--- src/rtl/uart_arb_pkg.sv ---
// Shared types for the UART transmit arbiter: FSM state encoding, owner codes
// and the width helper for the loader's remaining-byte counter.
package uart_arb_pkg;

    typedef enum logic [1:0] {
        IDLE    = 2'd0,
        LD_WAIT = 2'd1,
        LD_SEND = 2'd2
    } arb_state_e;

    localparam logic OWN_LD  = 1'b0;
    localparam logic OWN_CON = 1'b1;

    // Counter must hold LD_BYTES-1; never narrower than one bit.
    function automatic int unsigned rem_width(input int unsigned n_bytes);
        if (n_bytes < 32'd3) begin
            return 32'd1;
        end else begin
            return $clog2(n_bytes);
        end
    endfunction

endpackage

--- src/rtl/word_ser.sv ---
// Loader word serializer: holds the not-yet-sent bytes of a loader word,
// LSB first, and counts how many remain.
module word_ser
    import uart_arb_pkg::*;
#(
    parameter int LD_BYTES = 4
) (
    input  logic                  CLK,
    input  logic                  RST_X,
    input  logic                  load,
    input  logic                  shift,
    input  logic [8*LD_BYTES-1:0] word,
    output logic [7:0]            next_byte,
    output logic                  last
);

    localparam int RW = rem_width(LD_BYTES);

    logic [8*LD_BYTES-1:0] shreg_r;
    logic [RW-1:0]         remaining_r;

    // Byte 0 leaves directly on load, so the register keeps only the upper bytes.
    always_ff @(posedge CLK) begin
        if (!RST_X) begin
            shreg_r     <= '0;
            remaining_r <= '0;
        end else if (load) begin
            shreg_r     <= word >> 32'd8;
            remaining_r <= RW'(LD_BYTES - 1);
        end else if (shift) begin
            shreg_r     <= shreg_r >> 32'd8;
            remaining_r <= remaining_r - RW'(1);
        end else begin
            shreg_r     <= shreg_r;
            remaining_r <= remaining_r;
        end
    end

    assign next_byte = shreg_r[7:0];
    assign last      = (remaining_r == '0);

endmodule

--- src/rtl/uart_tx_arbiter.sv ---
// Round-robin arbiter sharing one UartTx between a word-wide loader and a
// byte-wide console; loader words are sent LSB first without interleaving.
module uart_tx_arbiter
    import uart_arb_pkg::*;
#(
    parameter int LD_BYTES = 4,
    parameter int CNT_W    = 32
) (
    input  logic                  CLK,
    input  logic                  RST_X,
    input  logic                  ld_valid,
    input  logic [8*LD_BYTES-1:0] ld_data,
    output logic                  ld_ready,
    input  logic                  con_valid,
    input  logic [7:0]            con_data,
    output logic                  con_ready,
    input  logic                  tx_ready,
    output logic                  tx_we,
    output logic [7:0]            tx_data,
    output logic                  busy,
    output logic                  owner,
    output logic [CNT_W-1:0]      sent_cnt
);

    arb_state_e         state_r;
    arb_state_e         state_nx_s;
    logic               tx_we_r;
    logic [7:0]         tx_data_r;
    logic               owner_r;
    logic [CNT_W-1:0]   sent_cnt_r;

    logic               accept_ok_s;
    logic               ld_grant_s;
    logic               con_grant_s;
    logic               emit_s;
    logic               strobe_s;
    logic [7:0]         ser_byte_s;
    logic               ser_last_s;

    assign accept_ok_s = RST_X && (state_r == IDLE) && tx_ready && !tx_we_r;

    // On a tie the requester that was not served last wins.
    assign ld_grant_s  = accept_ok_s && ld_valid  && (!con_valid || (owner_r == OWN_CON));
    assign con_grant_s = accept_ok_s && con_valid && (!ld_valid  || (owner_r == OWN_LD));
    assign strobe_s    = ld_grant_s || con_grant_s || emit_s;

    word_ser #(
        .LD_BYTES (LD_BYTES)
    ) u_word_ser (
        .CLK       (CLK),
        .RST_X     (RST_X),
        .load      (ld_grant_s),
        .shift     (emit_s),
        .word      (ld_data),
        .next_byte (ser_byte_s),
        .last      (ser_last_s)
    );

    // Next-state logic; LD_WAIT ignores tx_ready during the strobe cycle.
    always_comb begin
        state_nx_s = state_r;
        emit_s     = 1'b0;
        case (state_r)
            IDLE: begin
                if (ld_grant_s) begin
                    state_nx_s = LD_WAIT;
                end else begin
                    state_nx_s = IDLE;
                end
            end
            LD_WAIT: begin
                if (tx_we_r) begin
                    if (ser_last_s) begin
                        state_nx_s = IDLE;
                    end else begin
                        state_nx_s = LD_WAIT;
                    end
                end else if (tx_ready) begin
                    state_nx_s = LD_SEND;
                    emit_s     = 1'b1;
                end else begin
                    state_nx_s = LD_WAIT;
                end
            end
            LD_SEND: begin
                if (ser_last_s) begin
                    state_nx_s = IDLE;
                end else begin
                    state_nx_s = LD_WAIT;
                end
            end
            default: begin
                state_nx_s = IDLE;
            end
        endcase
    end

    // State register.
    always_ff @(posedge CLK) begin
        if (!RST_X) begin
            state_r <= IDLE;
        end else begin
            state_r <= state_nx_s;
        end
    end

    // Write strobe and byte presented to the UartTx.
    always_ff @(posedge CLK) begin
        if (!RST_X) begin
            tx_we_r   <= 1'b0;
            tx_data_r <= 8'h00;
        end else begin
            tx_we_r <= strobe_s;
            if (ld_grant_s) begin
                tx_data_r <= ld_data[7:0];
            end else if (con_grant_s) begin
                tx_data_r <= con_data;
            end else if (emit_s) begin
                tx_data_r <= ser_byte_s;
            end else begin
                tx_data_r <= tx_data_r;
            end
        end
    end

    // Round-robin pointer; reset to console so the loader wins the first tie.
    always_ff @(posedge CLK) begin
        if (!RST_X) begin
            owner_r <= OWN_CON;
        end else if (ld_grant_s) begin
            owner_r <= OWN_LD;
        end else if (con_grant_s) begin
            owner_r <= OWN_CON;
        end else begin
            owner_r <= owner_r;
        end
    end

    // Strobe counter, wrapping naturally at its width.
    always_ff @(posedge CLK) begin
        if (!RST_X) begin
            sent_cnt_r <= '0;
        end else if (strobe_s) begin
            sent_cnt_r <= sent_cnt_r + CNT_W'(1);
        end else begin
            sent_cnt_r <= sent_cnt_r;
        end
    end

    assign ld_ready  = ld_grant_s;
    assign con_ready = con_grant_s;
    assign tx_we     = tx_we_r;
    assign tx_data   = tx_data_r;
    assign owner     = owner_r;
    assign sent_cnt  = sent_cnt_r;
    assign busy      = (state_r != IDLE) || tx_we_r;

endmodule

--- config.mk ---
export PLATFORM = asap7
export DESIGN_NAME = uart_tx_arbiter
export DESIGN_NICKNAME = d
export VERILOG_FILES = /design/src/rtl/uart_arb_pkg.sv /design/src/rtl/word_ser.sv /design/src/rtl/uart_tx_arbiter.sv
export SDC_FILE = /design/constraint.sdc
export NUM_CORES = 1
export LEC_CHECK = 0
export BUFFER_PORTS_ARGS = -buffer_cell BUFx4_ASAP7_75t_R
export CORE_MARGIN = 0.5
export CORE_UTILIZATION = 41
export CORNER = BC
export CTS_CLUSTER_SIZE = 14
export DETAILED_ROUTE_END_ITERATION = 6
export GPL_TIMING_DRIVEN = 1
export PLACE_DENSITY = 0.74
export SETUP_SLACK_MARGIN = 10.0
export SKIP_LAST_GASP = 1
export SYNTH_ARGS = -nofsm -noshare
export SYNTH_HDL_FRONTEND = slang
export SYNTH_HIERARCHICAL = 1
export SYNTH_MINIMUM_KEEP_SIZE = 0
export SYNTH_SLANG_ARGS = --single-unit
--- constraint.sdc ---
# times in ps, capacitances in fF
create_clock -name CLK -period 350 [get_ports CLK]
set_clock_uncertainty 10 [all_clocks]
set_input_delay 17.5 -clock CLK [delete_from_list [all_inputs] [get_ports CLK]]
set_output_delay 17.5 -clock CLK [all_outputs]
set_load 0.5 [all_outputs]
==> impl_metrics.toml, run 1 <==
[worst_setup_path]
worstSetupPathType = "flop to output port"
cp_max_fo = 19
r2r_end = "sent_cnt[15]"
crit_buf_inv = 1
reg2reg_depth = 5
worstSetupStartpointType = "flop"
critPathTopFamily = "simple AND/OR/NAND/NOR gates"
r2r_setup_slack_ps = 110
path_cells = "AND4x1 > AND4x1 > BUFx4"
crit_path_end_kind = "output port"
rr_startpoint = "tx_we"
crit_arrival_ps = 226
cp.required_ps = 323
critPathSlowestCell = "AND4x1"
crit_top_cell = "AND4x1"
crit_path_max_incr_delay_ps = 61

[worst_hold_path]
hp-class = "input port to flop"
holdCritStartpoint = "RST_X"
whs_path_depth = 3
hold_end = "sent_cnt[10]"

[drt]
vias = 4278
drtIter0Drc = 121
finalWirelength_um = 1053
first_pass_iters = 3
drc = 0
ant_nets = 0
wl_per_cell_um = 1.603
via_per_inst = 6.511

[die]
placementRows = 42
initial_utilization_pct = 42.10
io_pins = 90
die_height_um = 12.60
die-area_um2 = 158.8
die_x_um = 12.60
coreArea_um2 = 131.0

[clock_network]
cts_tree = "done"
postCtsSetupBuffers = 0
cts_num_sinks = 70
cts_root_buf = "BUFx4"
clkTransAtPathRegs_ps = 17
hold_buffers = 41
htreeDepth = 3
clockBufferDepth = 2
clk_latency_ps = 47
cts_buffers = 9
cts_resized = 0

[power_and_ir_drop]
cellPowerDensity_nw_per_um2 = 9830
p_leak_nw = 46.96
ir_drop_uv = 2963

[sta]
slew_headroom_pct = 59.27
final.setup.tns_ps = 0
tightestPinTransition_ps = 130.4
setup_ws_ps = 96.19
drv_slew = 0
fin_crit_sh_pct = 72.52
period_needed_ps = 253.8
hold_viol = 0
fmax_ghz = 3.940
setup_viol = 0
rsz0062_at_grt = "no"

[grt]
grt_max_degree = 53
grt_pass1_wl_um = 1754
grt_pass1_vias = 4078
grt-ovfl-total = 0
track_usage_pct = 8.257

[yosys]
synth_top_area_cell = "DFFHQNx1"
syn_nets = 504
synthTopCellsByArea = "DFFHQNx1, AND2x2, INVx1"
ys_ff_latch = 70
synth_warnings = 33
synth_area_um2 = 55.17
yosysSeqAreaShare_pct = 37.00
netlist-cell-type-count = 27
synth_top_area_share_pct = 37.00
syn_inst = 459
syn_area_per_cell_um2 = 0.1202

[place]
dp.cells = 600
gp_congestion = 0.5008
dp_hpwl_um = 766
dp_slack_ps = 108.2
io_buffers = 89

[final_layout]
n_antenna_cell = 0
syn_to_final_growth_pct = 25.45
drive_gt1_share_pct = 44.68
finalNonFillerCells = 657
final_nets = 614

[run]
cap_viol_max_count = 0

[outcome]
status = "finished, final reports clean"
==> logic make-up after synthesis <==
group,after synthesis,share of synthesized area (%)
AO/OA/AOI/OAI,103,19.79
flip-flops,70,37.00
AND/OR/NAND/NOR,160,26.51
buffers and inverters,108,11.44
XOR/XNOR,18,5.259
==> per-layer routing <==
metal	track usage (%)	up-vias	wire length [um]
M4	2.559	61	84
M5	3.119	0	43
M7	0	-	0
M2	19.27	2219	439
M6	0	0	0
M1	-	1762	-
M3	15.52	236	486
==> cell usage after synthesis <==
library cell and number:
OR4x1 26, BUFx3 8, BUFx2 21, AND5x1 1, AO32x1 8, OR5x1 6, AND4x1 2, INVx1 72
OR2x2 7, NOR2x1 9, OR3x1 32, OA21x2 29, OA22x2 2, AND3x1 22, AND2x2 39, OAI21x1 13
BUFx6f 6, AO22x1 8, OA211x2 11, XNOR2x2 17, AOI21x1 3, AO21x1 29, OR3x2 1, NAND2x1 15
DFFHQNx1 70, XNOR2x1 1, INVx2 1
==> flip-flops by register name (all words and copies together) (netlist names) <==
name,cells
tx_we,1
owner,1
tx_data,8
sent_cnt,32
state_r,2
u_word_ser/shreg_r,24
u_word_ser/remaining_r,2
==> where the power goes <==
part | internal (mW) | switching, mW
sequential | 0.312 | 0.00460
clock | 0.170 | 0.107
combinational | 0.0529 | 0.0343
total | 0.535 | 0.146
==> worst max-delay path by stage <==
stage                     slack (ps)  cells after the start  startpoint      endpoint
final                             96                      3       tx_we      ld_ready
after global routing              87                      3       tx_we      ld_ready
after CTS                         96                      3       tx_we      ld_ready
after detailed placement         108                      5       tx_we  sent_cnt[15]
after global placement           111                      5       tx_we  sent_cnt[15]
after floorplan                  136                      6       tx_we  sent_cnt[25]
==> placed cells by master, fill, tap and decap left out, types with 2 or more instances in the layout <==
master / count
BUFx4: 98
INVx1: 72
DFFHQNx1: 70
BUFx2: 42
AND2x2: 39
OR3x1: 32
OA21x2: 29
AO21x1: 29
OR4x1: 26
AND3x1: 22
XNOR2x2: 17
NAND2x1: 15
OAI21x1: 13
OA211x2: 11
NOR2x1: 9
AO22x1: 8
AO32x1: 8
OR2x2: 7
OR5x1: 6
AOI21x1: 3
BUFx12: 3
BUFx3: 3
AND4x1: 2
OA22x2: 2
BUFx4f: 2
==> stage by stage <==
stage                     area, um^2  power (mW)  util (%)  hold slack [ps]
after floorplan                55.17      0.3811         -            19.35
after global placement         63.86      0.4035     48.73            35.78
after detailed placement       63.86      0.4042     48.73            35.90
after CTS                      69.14      0.6834     52.76           0.2722
after global routing           69.21      0.6967     52.81            1.002
final                          69.21      0.6804     52.81            2.657
==> worst reg2reg max path, stage by stage, from the launching register on <==
cell and delay (ps):
DFFHQNx1 52, AND3x1 33, OAI21x1 32, OR4x1 66, OAI21x1 21, AND3x1 19
==> layout make-up <==
class / count / area (um^2)
flip-flops and latches: 70 / 20.41
fillers: 703 / 61.83
well taps: 84 / 2.449
multi-input cells: 281 / 28.45
clock buffers: 15 / 2.289
repair buffers: 134 / 12.41
inverters: 73 / 3.208
(Power assumes the default switching activity.)
==> run 2: changes to the inputs <==
Clock period 350 ps to 240 ps, I/O delays scaled along.
==> impl_metrics.toml, run 2 (same netlist as run 1, synthesis figures left out) <==
[outcome]
status = "finished, final reports clean"

[die]
die-area_um2 = 158.8
initial_utilization_pct = 42.10
die_x_um = 12.60
die_height_um = 12.60
io_pins = 90
coreArea_um2 = 131.0
placementRows = 42

[clock_network]
clockBufferDepth = 2
cts_root_buf = "BUFx4"
cts_buffers = 9
htreeDepth = 3
cts_tree = "done"
cts_num_sinks = 70
clkTransAtPathRegs_ps = 16
clk_latency_ps = 48

[drt]
route.m4.wl_um = 99
route.m3.wl_um = 559
first_pass_iters = 4
drtIter0Drc = 99
vias = 4555
drc = 0
wl_per_cell_um = 1.642
via_per_inst = 6.443
ant_nets = 0
wl_m2_um = 448
finalWirelength_um = 1161

[place]
placed_area_um2 = 65.11
dp_hpwl_um = 798.1
io_buffers = 89
dp_slack_ps = 14.59
gp_congestion = 0.5139
dp.cells = 613

[sta]
fmax_ghz = 4.495
slew_headroom_pct = 63.70
setup_ws_ps = 17.55
hold_viol = 0
setup_viol = 0
drv_slew = 0
period_needed_ps = 222.5
final.setup.tns_ps = 0
tightestPinTransition_ps = 116.1
whs_ps = 3.390
rsz0062_at_grt = "no"
fin_crit_sh_pct = 92.69

[power_and_ir_drop]
p_leak_nw = 50.70
cellPowerDensity_nw_per_um2 = 13460
ir_drop_uv = 4569
finalPower_uw = 983.7

[final_layout]
mostFrequentLayoutCells = "BUFx4, BUFx2, INVx1, DFFHQNx1, AND2x2"
multi_input_area_um2 = 28.53
finish.utilization_pct = 55.76
syn_to_final_growth_pct = 32.45
n_antenna_cell = 0
finalNonFillerCells = 707
stdcell_area_um2 = 73.08
final_common_cell = "BUFx4"
largest_register_ffs = 32
seq_area_um2 = 20.41
final_nets = 663
nFillCells = 689
drive_gt1_share_pct = 49.60

[worst_setup_path]
r2r_end = "sent_cnt[15]"
rr_startpoint = "sent_cnt[3]"
reg2reg_depth = 4
critPathSlowestCell = "DFFHQNx1"
worstSetupStartpointType = "flop"
critPathTopFamily = "buffers and inverters"
cp_max_fo = 17
crit_arrival_ps = 200
worstSetupPathType = "flop to output port"
crit_buf_inv = 3
cp.required_ps = 218
r2r_setup_slack_ps = 20
crit_path_max_incr_delay_ps = 40
path_cells = "BUFx3 > AND4x1 > AND4x2 > BUFx6f > BUFx4"
crit_path_end_kind = "output port"

[grt]
grt_pass1_vias = 4300
grt-ovfl-total = 0
grt_max_degree = 60
grt_pass1_wl_um = 1901
track_usage_pct = 9.152

[worst_hold_path]
holdCritStartpoint = "tx_ready"
hp-class = "input port to flop"
hold_end = "state_r[1]"
whs_path_depth = 4

[run]
cap_viol_max_count = 0
-- run 2: changes by cell type in the layout (fill, tap and decap cells not counted), sizes merged --
cell	previous run	this run
BUF	149	199
-- run 2: layer usage --
layer  GRT usage (%)  share of wire (%)
M6                 0                  0
M3             17.67                 48
M2             20.26                 39
M7                 0                  0
M4             3.106                8.5
M5             3.769                4.7
-- run 2: worst max-delay path by stage --
stage           startpoint           end  slack [ps]  cells after the start
4_1_cts         state_r[1]     con_ready          13                      6
5_1_grt         state_r[1]      ld_ready          11                      5
2_1_floorplan        tx_we  sent_cnt[25]          26                      6
3_5_place_dp   sent_cnt[8]  sent_cnt[31]          15                      5
6_report        state_r[1]      ld_ready          18                      5
3_3_place_gp   sent_cnt[8]  sent_cnt[31]          19                      5
-- run 2: layout make-up --
type	instances	area share [%]
clock buffers	16	2.973
multi-input cells	281	39.05
inverters	73	4.389
repair buffers	183	22.31
flip-flops and latches	70	27.93
well taps	84	3.352
-- run 2: report_power, final --
group | internal [mW] | total, mW | switching [mW]
logic | 0.0876 | 0.143 | 0.0550
clock network | 0.222 | 0.380 | 0.158
registers | 0.454 | 0.461 | 0.00620
total | 0.764 | 0.984 | 0.219
-- run 2: worst min-delay path: stages --
cell and delay [ps]:
BUFx2 11, BUFx4 18, AND3x1 17, AND3x1 14
-- run 2: repair_timing --
item,CTS,global route
pin swaps,1,0
hold buffers,76,0
setup buffers,1,0
endpoints found under the hold margin,36,0
gates cloned,1,0
setup endpoints to repair,1,2
resized for setup,1,2
